==> config.mk <==
export PLATFORM = asap7
export DESIGN_NAME = plot_port_arbiter
export DESIGN_NICKNAME = d
export VERILOG_FILES = /design/src/rtl/plot_port_arbiter.sv
export SDC_FILE = /design/constraint.sdc
export NUM_CORES = 1
export LEC_CHECK = 0
export BUFFER_PORTS_ARGS = -buffer_cell BUFx2_ASAP7_75t_R
export CAP_MARGIN = 20
export CORE_UTILIZATION = 49
export CORNER = TC
export DETAILED_ROUTE_END_ITERATION = 10
export PLACE_DENSITY = 0.86
export SLEW_MARGIN = 40
export SYNTH_ARGS = -nofsm -noshare
export SYNTH_HDL_FRONTEND = slang
export SYNTH_SLANG_ARGS = --single-unit
==> constraint.sdc <==
# times in ps, capacitances in fF
create_clock -name clk -period 630 [get_ports clk]
set_input_delay 94.5 -clock clk [delete_from_list [all_inputs] [get_ports clk]]
set_output_delay 94.5 -clock clk [all_outputs]
set_load 2 [all_outputs]
==> src/rtl/plot_port_arbiter.sv <==
// Round-robin burst arbiter that shares the single VGA adapter pixel-write
// port among several draw engines; the winner's pixels are registered onto the port.
module plot_port_arbiter #(
    parameter int NUM_REQ   = 4,
    parameter int X_W       = 10,
    parameter int Y_W       = 10,
    parameter int COLOR_W   = 3,
    parameter int MAX_BURST = 64,
    localparam int OW       = $clog2(NUM_REQ),
    localparam int BW       = $clog2(MAX_BURST + 1)
) (
    input  logic                       clk,
    input  logic                       reset_n,
    input  logic [NUM_REQ-1:0]         req,
    input  logic [NUM_REQ-1:0]         last,
    input  logic [NUM_REQ*X_W-1:0]     req_x,
    input  logic [NUM_REQ*Y_W-1:0]     req_y,
    input  logic [NUM_REQ*COLOR_W-1:0] req_color,
    output logic [NUM_REQ-1:0]         gnt,
    output logic [X_W-1:0]             x,
    output logic [Y_W-1:0]             y,
    output logic [COLOR_W-1:0]         color,
    output logic                       plot,
    output logic [OW-1:0]              owner,
    output logic                       busy
);

    localparam logic [0:0] S_IDLE  = 1'b0;
    localparam logic [0:0] S_GRANT = 1'b1;

    logic [0:0]         state_q, state_d;
    logic [OW-1:0]      ptr_q, ptr_d;
    logic [OW-1:0]      owner_q, owner_d;
    logic [BW-1:0]      bcnt_q, bcnt_d;
    logic [NUM_REQ-1:0] gnt_q, gnt_d;
    logic [X_W-1:0]     x_q, x_d;
    logic [Y_W-1:0]     y_q, y_d;
    logic [COLOR_W-1:0] color_q, color_d;
    logic               plot_q, plot_d;

    logic [X_W-1:0]     rx [NUM_REQ];
    logic [Y_W-1:0]     ry [NUM_REQ];
    logic [COLOR_W-1:0] rc [NUM_REQ];

    logic [OW-1:0] sel;
    logic [OW-1:0] cand;
    logic [OW-1:0] ptr_next;
    logic          found;
    logic          accept;
    logic          rel;

    for (genvar g = 0; g < NUM_REQ; g++) begin : g_unpack
        assign rx[g] = req_x[g*X_W +: X_W];
        assign ry[g] = req_y[g*Y_W +: Y_W];
        assign rc[g] = req_color[g*COLOR_W +: COLOR_W];
    end

    // First requester at or after ptr, wrapping modulo NUM_REQ.
    always_comb begin
        found = 1'b0;
        sel   = '0;
        cand  = '0;
        for (int unsigned k = 0; k < NUM_REQ; k++) begin
            cand = OW'((32'(ptr_q) + k) % NUM_REQ);
            if (!found && req[cand]) begin
                found = 1'b1;
                sel   = cand;
            end
        end
    end

    assign ptr_next = (owner_q == OW'(NUM_REQ - 1)) ? '0 : owner_q + 1'b1;

    always_comb begin
        state_d = state_q;
        ptr_d   = ptr_q;
        owner_d = owner_q;
        bcnt_d  = bcnt_q;
        gnt_d   = gnt_q;
        x_d     = x_q;
        y_d     = y_q;
        color_d = color_q;
        plot_d  = 1'b0;
        accept  = 1'b0;
        rel     = 1'b0;
        case (state_q)
            S_IDLE: begin
                gnt_d = '0;
                if (found) begin
                    state_d    = S_GRANT;
                    owner_d    = sel;
                    bcnt_d     = '0;
                    gnt_d[sel] = 1'b1;
                end
            end
            default: begin
                accept = req[owner_q] & gnt_q[owner_q];
                if (accept) begin
                    plot_d  = 1'b1;
                    x_d     = rx[owner_q];
                    y_d     = ry[owner_q];
                    color_d = rc[owner_q];
                    bcnt_d  = bcnt_q + 1'b1;
                    rel     = last[owner_q] | (bcnt_q == BW'(MAX_BURST - 1));
                end else begin
                    // Owner dropped its request: give the port up.
                    rel = 1'b1;
                end
                if (rel) begin
                    state_d = S_IDLE;
                    gnt_d   = '0;
                    ptr_d   = ptr_next;
                end
            end
        endcase
    end

    always_ff @(posedge clk or negedge reset_n) begin
        if (!reset_n) begin
            state_q <= S_IDLE;
            ptr_q   <= '0;
            owner_q <= '0;
            bcnt_q  <= '0;
            gnt_q   <= '0;
            x_q     <= '0;
            y_q     <= '0;
            color_q <= '0;
            plot_q  <= 1'b0;
        end else begin
            state_q <= state_d;
            ptr_q   <= ptr_d;
            owner_q <= owner_d;
            bcnt_q  <= bcnt_d;
            gnt_q   <= gnt_d;
            x_q     <= x_d;
            y_q     <= y_d;
            color_q <= color_d;
            plot_q  <= plot_d;
        end
    end

    assign gnt   = gnt_q;
    assign x     = x_q;
    assign y     = y_q;
    assign color = color_q;
    assign plot  = plot_q;
    assign owner = owner_q;
    assign busy  = (state_q == S_GRANT);

endmodule
==> results.toml, run 1 <==
[run]
maxCapViolCount = 0

[floorplan]
dieArea_um2 = 133
core_um2 = 89.8
rows = 35
io_pins = 133
die_y_um = 11.5
die_width_um = 11.5
start_util_pct = 49.6

[clock_network]
postCtsSetupBuffers = 0
cts_hold_buf = 0
cts_buffers = 5
clk_path_buf_depth = 2
clkLatencyLatePin_ps = 57
h-tree-depth = 2
post_cts_resized = 0
clkSlewWorstSetupHoldPaths_ps = 41
cts_tree = "done"
clkSinkCount = 40
cts_root_buf = "BUFx2"

[sta]
setup_viol = 0
hold_viol_final = 0
finClkSkew_ps = 6.16
fmax_ghz = 2.90
report.final.slew_viol_count = 0
tightest_slew_ps = 177
fin_crit_sh_pct = 54.7
slew_headroom_pct = 44.7
setup_tns_ps = 0
fin_crit_ps = 345
rsz0062_at_grt = "no"

[layout]
diodes = 0
fin_util_pct = 63.2
final_area_um2 = 56.8
area_growth_pct = 27.4
nets = 633
drive_gt1_share_pct = 40.6
fillers = 474

[yosys]
synth_top_area_share_pct = 34.0
synth-seq-cells = 40
synth_most_common_cell = "INVx1"
yosysSeqAreaShare_pct = 34.0
synth-async-reset-ratio_pct = 100
yosysUniqueCellTypes = 32
synth_ff_type = "DFFASRHQNx1"
yosysTopAreaCell = "DFFASRHQNx1"
syn_inst = 376
avgSynthCellArea_um2 = 0.119
synth_area_um2 = 44.6
netlist_top_cells_area = "DFFASRHQNx1 (34%), OA211x2 (14%), NAND2x1 (10%), INVx1 (8.6%), OAI21x1 (7.1%)"
yosys_warnings = 1
synth_common_cells = "INVx1 (88), OA211x2 (53), NAND2x1 (52)"

[critical_path]
critical_path.max_stage_delay_ps = 90
cp_max_fo = 14
crit_path_end_kind = "output pin"
cp_data_arrival_time_ps = 250
slowest_stage = "DFFASRHQNx1"
criticalPathCategory = "flip-flop to output pin"
required_ps = 536
cp.buffers_inverters = 2
path_cells = "INVx1 > BUFx2"
critPathTopFamily = "buffers and inverters"
cp-start-kind = "flip-flop"

[placed_design]
gp_congestion = 0.561
post_dp_cell_area_um2 = 55.7
dp_hpwl_um = 822
io_buffers = 132

[power]
clockPowerShare_pct = 7.9
switching_share_pct = 45.0
p_leak_nw = 39.4
p_sw_mw = 0.219
irDropWorstVdd_v = 0.00273
power_frac_comb_pct = 62.3
internal_power_mw = 0.267
p_total_mw = 0.486
power_frac_seq_pct = 29.8
p_per_area_nw_per_um2 = 8550

[detailed_routing]
via_count = 3987
drtIter0Drc = 64
wl_per_cell_um = 1.77
ant_nets = 0
drc = 0
via_per_inst = 6.62
routed_wl_um = 1070
drtPass1Iterations = 4

[grt]
grtUsagem3_pct = 20.3
grt_max_degree = 102
overflow = 0
m2_usage_pct = 19.5
track_usage_pct = 9.81
grt_pass1_wl_um = 1730
grt_pass1_vias = 3909
use_m4_pct = 4.04
top_usage_layer = "M3"

[hold_path]
min_path_type = "flip-flop to flip-flop"

[status]
status = "completed"
-- metrics by stage --
stage	hold slack, ps	cells	worst slack [ps]
after global placement	56.4	590	248
after CTS	53.6	601	262
after global routing	55.6	602	275
final	53.2	602	285
after floorplan	54.8	415	347
after detailed placement	56.5	593	267
-- worst paths after layout --
| kind | to | from | slack, ps | depth (start not counted) |
|---|---|---|---|---|
| worst max-delay path | busy | busy | 285 | 2 |
| worst min-delay path | y[2] | y[2] | 53 | 1 |
| worst max register to register | gnt[3] | owner[0] | 294 | 5 |
| worst min register to register | y[2] | y[2] | 53 | 1 |
| max in group asynchronous | y[2] | reset_n | 527 | 1 |
| min in group asynchronous | y[9] | reset_n | 61 | 1 |
-- placed cells by master, fill, tap and decap left out --
cell type | Yosys | routed
INVx6 | 0 | 1
DFFASRHQNx1 | 40 | 40
OAI21x1 | 27 | 27
AND4x1 | 6 | 6
OR5x1 | 1 | 1
INVx3 | 0 | 1
INVx2 | 2 | 2
BUFx6f | 4 | 4
BUFx2 | 19 | 137
AND2x4 | 1 | 1
INVx4 | 0 | 1
NOR2x1 | 5 | 5
AND3x1 | 4 | 4
TIEHIx1 | 1 | 40
INVx1 | 88 | 88
XNOR2x2 | 1 | 1
OR4x1 | 29 | 29
OA21x2 | 4 | 4
AND2x2 | 4 | 4
BUFx3 | 2 | 1
AND4x2 | 1 | 1
OA22x2 | 1 | 1
NAND2x1 | 52 | 52
BUFx24 | 0 | 1
NAND2x2 | 1 | 1
OR2x2 | 2 | 2
OR3x1 | 6 | 6
AOI21x1 | 1 | 1
AO22x1 | 1 | 1
AO21x1 | 10 | 10
AO221x1 | 2 | 2
AND5x1 | 1 | 1
OAI22x1 | 3 | 3
OA211x2 | 53 | 53
-- cell type report --
cell class | count | area, um2 | area share, %
multi-input cells | 216 | 22.5 | 39.6
flip-flops and latches | 40 | 15.2 | 26.7
repair buffers | 138 | 10.7 | 18.9
inverters | 90 | 3.97 | 6.98
well taps | 70 | 2.04 | 3.59
tie cells | 40 | 1.75 | 3.08
clock buffers | 5 | 0.365 | 0.642
clock inverters | 3 | 0.277 | 0.488
-- state kept, by name, summed over array words and instances (netlist names) --
register,flops
gnt,4
owner,2
bcnt_q,7
plot,1
color,3
x,10
y,10
ptr_q,2
busy,1
-- worst reg2reg max path, stage delays in order, from the launching register on --
cell         delay, ps
DFFASRHQNx1         77
BUFx6f              39
OR4x1               52
AND4x2              55
OR3x1               72
OAI22x1             23
-- logic make-up after synthesis --
logic type	synth area share, %
other	0.0981
flip-flops	34.0
AND/OR/NAND/NOR	23.8
AO/OA/AOI/OAI	26.3
XOR/XNOR	0.360
buffers and inverters	15.4
-- power by group through the flow --
| stage | logic (mW) | registers [mW] | clock network [mW] |
|---|---|---|---|
| 6_report | 0.303 | 0.145 | 0.0385 |
| 5_1_grt | 0.318 | 0.147 | 0.0407 |
| 4_1_cts | 0.295 | 0.144 | 0.0387 |
| 3_5_place_dp | 0.296 | 0.147 | 0 |
| 3_3_place_gp | 0.276 | 0.153 | 0 |
| 2_1_floorplan | 0.248 | 0.140 | 0 |
-- layer usage --
layer / routed length [um] / share of wire, %
M5: 81 / 7.6
M3: 515 / 48
M6: 0 / 0
M4: 145 / 14
M7: 0 / 0
M2: 325 / 30
No activity file was read; power rests on OpenSTA's default activity.
==> run 2, diff against run 1 <==
Clock period 630 ps to 355 ps, I/O delays scaled along.
==> run 2 against run 1 <==
  * Clock power increased by 86%
  * Sequential share of layout area decreased by 0.10 points
  * Final cell count increased by 0.83%
  * Total power increased by 75%
  * Largest power group unchanged
  * Critical path type is now flip-flop to flip-flop
  * Highest routed layer unchanged
==> results.toml, run 2 (synthesis gave the netlist of run 1 again) <==
[status]
status = "completed"

[placed_design]
gp_congestion = 0.553
dp_hpwl_um = 844
io_buffers = 132
post_dp_cell_area_um2 = 55.7

[power]
irDropWorstVdd_v = 0.00517
p_leak_nw = 39.6
p_per_area_nw_per_um2 = 14900

[critical_path]
cp-start-kind = "flip-flop"
crit_path_end_kind = "flip-flop"
criticalPathCategory = "flip-flop to flip-flop"
cp_data_arrival_time_ps = 368
required_ps = 391
cp_max_fo = 93
path_cells = "BUFx6f > OA211x2 > OR4x1 > OAI21x1"
critical_path.max_stage_delay_ps = 97
startpoint = "owner[0]"
reg2reg_from = "owner[0]"
cp.buffers_inverters = 1
slowest_stage = "DFFASRHQNx1"
critPathTopFamily = "flip-flops"

[detailed_routing]
via_count = 3985
drc = 0
wl_per_cell_um = 1.78
ant_nets = 0
drtIter0Drc = 100
via_per_inst = 6.57
routed_wl_um = 1080
drtPass1Iterations = 3

[layout]
multi_input_area_um2 = 22.5
final_area_um2 = 57.0
layout.cells.most_common_list = "BUFx2 (141), INVx1 (88), OA211x2 (53)"
nets = 638
drive_gt1_share_pct = 41.2
fillers = 471
diodes = 0
area_growth_pct = 27.9
ff_latch_area_um2 = 15.2
final_common_cell = "BUFx2"

[grt]
track_usage_pct = 9.83
grt_pass1_wl_um = 1730
grt_pass1_vias = 3854
overflow = 0
grt_max_degree = 94

[clock_network]
clkSinkCount = 40
cts_root_buf = "BUFx2"
h-tree-depth = 2
clk_path_buf_depth = 2
postCtsSetupBuffers = 0
clkLatencyLatePin_ps = 54
clkSlewWorstSetupHoldPaths_ps = 37
cts_buffers = 5
cts_tree = "done"

[sta]
hold_viol_final = 0
setup_tns_ps = 0
report.final.slew_viol_count = 0
tightest_slew_ps = 190
fmax_ghz = 3.01
slew_headroom_pct = 40.5
rsz0062_at_grt = "no"
fin_crit_ps = 333
setup_viol = 0
finClkSkew_ps = 5.45
fin_crit_sh_pct = 93.7

[floorplan]
io_pins = 133
die_width_um = 11.5
die_y_um = 11.5
dieArea_um2 = 133
core_um2 = 89.8
start_util_pct = 49.6
rows = 35

[run]
maxCapViolCount = 0

[hold_path]
min_path_type = "input pin to async pin"
run 2: cell count changes in the layout (fill, tap and decap cells not counted), moves of 2 or more:
cell    change
BUFx2       +4
BUFx12      +2
BUFx6f      -3
BUFx3       +5
run 2: worst paths after layout:
check	end	slack [ps]	depth (start not counted)
worst max-delay path	x[8]	22	4
worst min-delay path	y[9]	17	3
worst max register to register	x[8]	22	4
worst min register to register	x[0]	54	1
max in group asynchronous	bcnt_q[3]	273	4
min in group clk	y[8]	45	5
run 2: power breakdown:
group	total (mW)	internal, mW	switching [mW]
logic	0.513	0.240	0.273
clock network	0.0718	0.0292	0.0426
registers	0.265	0.203	0.0622
total	0.850	0.473	0.378
run 2: through the flow:
| step | total power [mW] | instances | worst slack (ps) | hold WS [ps] | utilization (%) |
|---|---|---|---|---|---|
| floorplan | 0.688 | 415 | 81.8 | 32.1 | - |
| global placement | 0.771 | 595 | 44.6 | 56.1 | 62.0 |
| detailed placement | 0.780 | 595 | 37.6 | 56.5 | 62.0 |
| CTS | 0.847 | 603 | 34.7 | 28.1 | 62.8 |
| global route | 0.882 | 607 | 23.8 | 15.3 | 63.5 |
| finish | 0.850 | 607 | 22.5 | 17.4 | 63.5 |
run 2: final cells by class:
cell class	instances	area share [%]
timing repair buffer	143	19.1
tie	40	3.07
inverter	90	6.96
clock buffer	8	1.20
multi-input combinational	216	39.5
sequential	40	26.6
tap	70	3.58
run 2: what timing repair did:
action                                 in CTS  in global routing
hold buffers                                0                  2
endpoints found under the hold margin       0                  3
resized for setup                           0                  0
run 2: per-layer routing:
| metal | part of all wire, % | wire length [um] | global-route usage [%] | up-vias |
|---|---|---|---|---|
| M4 | 13 | 138 | 3.59 | 87 |
| M6 | 0 | 0 | 0 | 0 |
| M2 | 32 | 344 | 20.5 | 2048 |
| M7 | 0 | 0 | 0 | - |
| M1 | - | - | - | 1539 |
| M5 | 7.7 | 83 | 4.52 | 0 |
| M3 | 48 | 515 | 19.6 | 311 |
run 2: worst min-delay path: stages:
cell and delay [ps]:
BUFx2 13, BUFx2 18, BUFx2 22
==> run 3, diff against run 2 <==
Settings changed: PLACE_DENSITY 0.86 to default, PLACE_DENSITY_LB_ADDON from default to 0.15.
==> run 3 against run 2 <==
  * Maximum frequency increased by 2.4%
  * Largest power group unchanged
  * Critical path depth unchanged
  * Count of clock-buffer cells in the layout decreased by 1
  * Clock power decreased by 0.7%
  * Sequential share of layout area about the same
==> results.toml, run 3 (synthesis gave the netlist of run 1 again) <==
[clock_network]
cts_buffers = 5
clkSinkCount = 40
clk_path_buf_depth = 2
cts_root_buf = "BUFx2"
clkLatencyLatePin_ps = 55
clkSlewWorstSetupHoldPaths_ps = 38
cts_tree = "done"
h-tree-depth = 2

[grt]
grt_pass1_vias = 3813
grt_pass1_wl_um = 1700
track_usage_pct = 9.62
grt_max_degree = 96
overflow = 0

[critical_path]
required_ps = 390
critPathTopFamily = "flip-flops"
criticalPathCategory = "flip-flop to flip-flop"
cp.buffers_inverters = 1
slowest_stage = "DFFASRHQNx1"
cp-start-kind = "flip-flop"
cp_max_fo = 95
cp_data_arrival_time_ps = 360
path_cells = "BUFx10 > OA211x2 > OR4x1 > OAI21x1"
critical_path.max_stage_delay_ps = 90
crit_path_end_kind = "flip-flop"

[run]
maxCapViolCount = 0

[status]
status = "completed"

[detailed_routing]
wl_per_cell_um = 1.75
wl_m4_um = 140
drc = 0
drtPass1Iterations = 4
wl_m2_um = 350
routed_wl_um = 1060
via_count = 3937
drtIter0Drc = 98
via_per_inst = 6.50
wl_m3_um = 503
ant_nets = 0

[sta]
slew_headroom_pct = 39.1
hold_viol_final = 0
setup_viol = 0
fin_crit_sh_pct = 91.5
finClkSkew_ps = 6.36
tightest_slew_ps = 195
rsz0062_at_grt = "no"
setup_tns_ps = 0
fin_crit_ps = 325
fmax_ghz = 3.08
report.final.slew_viol_count = 0

[floorplan]
core_um2 = 89.8
die_y_um = 11.5
io_pins = 133
die_width_um = 11.5
start_util_pct = 49.6
dieArea_um2 = 133
rows = 35

[power]
p_per_area_nw_per_um2 = 14900
p_leak_nw = 39.7
irDropWorstVdd_v = 0.00490

[layout]
area_growth_pct = 27.9
ff_latch_area_um2 = 15.2
final_common_cell = "BUFx2"
layout.cells.most_common_list = "BUFx2 (140), INVx1 (88), OA211x2 (53)"
nets = 638
diodes = 0
drive_gt1_share_pct = 41.0
multi_input_area_um2 = 22.5
fillers = 564
fin_util_pct = 63.5

[placed_design]
gp_congestion = 0.538
io_buffers = 132
dp_hpwl_um = 807

[hold_path]
min_path_type = "input pin to async pin"
run 3: cell count changes in the layout (fill, tap and decap cells not counted), sizes merged:
cell	before	now
BUF	151	150
run 3: timing repair:
item,CTS,global route
hold buffers,0,2
resized for setup,0,0
endpoints found under the hold margin,0,4
setup buffers,0,0
run 3: worst paths after layout:
path,start,endpoint,slack [ps],depth (start not counted)
min reg2reg,x[2],x[2],55,1
min in group clk,req_x[31],x[1],45,5
min,reset_n,x[1],17,3
max,owner[0],x[0],30,4
max reg2reg,owner[0],x[0],30,4
max in group asynchronous,reset_n,x[9],274,4
run 3: area by class of cell:
type | instances | area share [%]
multi-input combinational | 216 | 39.5
sequential | 40 | 26.6
inverter | 90 | 6.95
timing repair buffer | 143 | 19.2
tie | 40 | 3.07
clock buffer | 7 | 1.13
tap | 70 | 3.58
run 3: metal layers:
metal,track usage (%),up-vias,share of wire [%]
M6,0,0,0
M7,0,-,0
M1,-,1538,-
M3,19.0,297,48
M5,3.75,0,6.0
M4,4.13,83,13
M2,20.4,2019,33
run 3: power breakdown:
group | switching, mW | internal [mW] | total (mW)
clock | 0.0424 | 0.0289 | 0.0713
sequential | 0.0546 | 0.203 | 0.258
combinational | 0.278 | 0.243 | 0.521
run 3: worst reg2reg max path, stage delays in order (launching register included):
cell         delay [ps]
DFFASRHQNx1          90
BUFx10               47
OA211x2             118
OR4x1                42
OAI21x1              10
run 3: through the flow:
stage / worst slack [ps] / hold slack [ps] / instance area, um2 / std cells / power (mW)
final: 30.3 / 16.8 / 57.0 / 606 / 0.850
after global routing: 26.3 / 16.5 / 57.0 / 606 / 0.883
after CTS: 44.6 / 29.3 / 56.4 / 602 / 0.848
after detailed placement: 45.7 / 56.9 / 55.8 / 595 / 0.780
after global placement: 50.1 / 56.4 / 55.8 / 595 / 0.775
after floorplan: 81.8 / 32.1 / 46.3 / 415 / 0.688
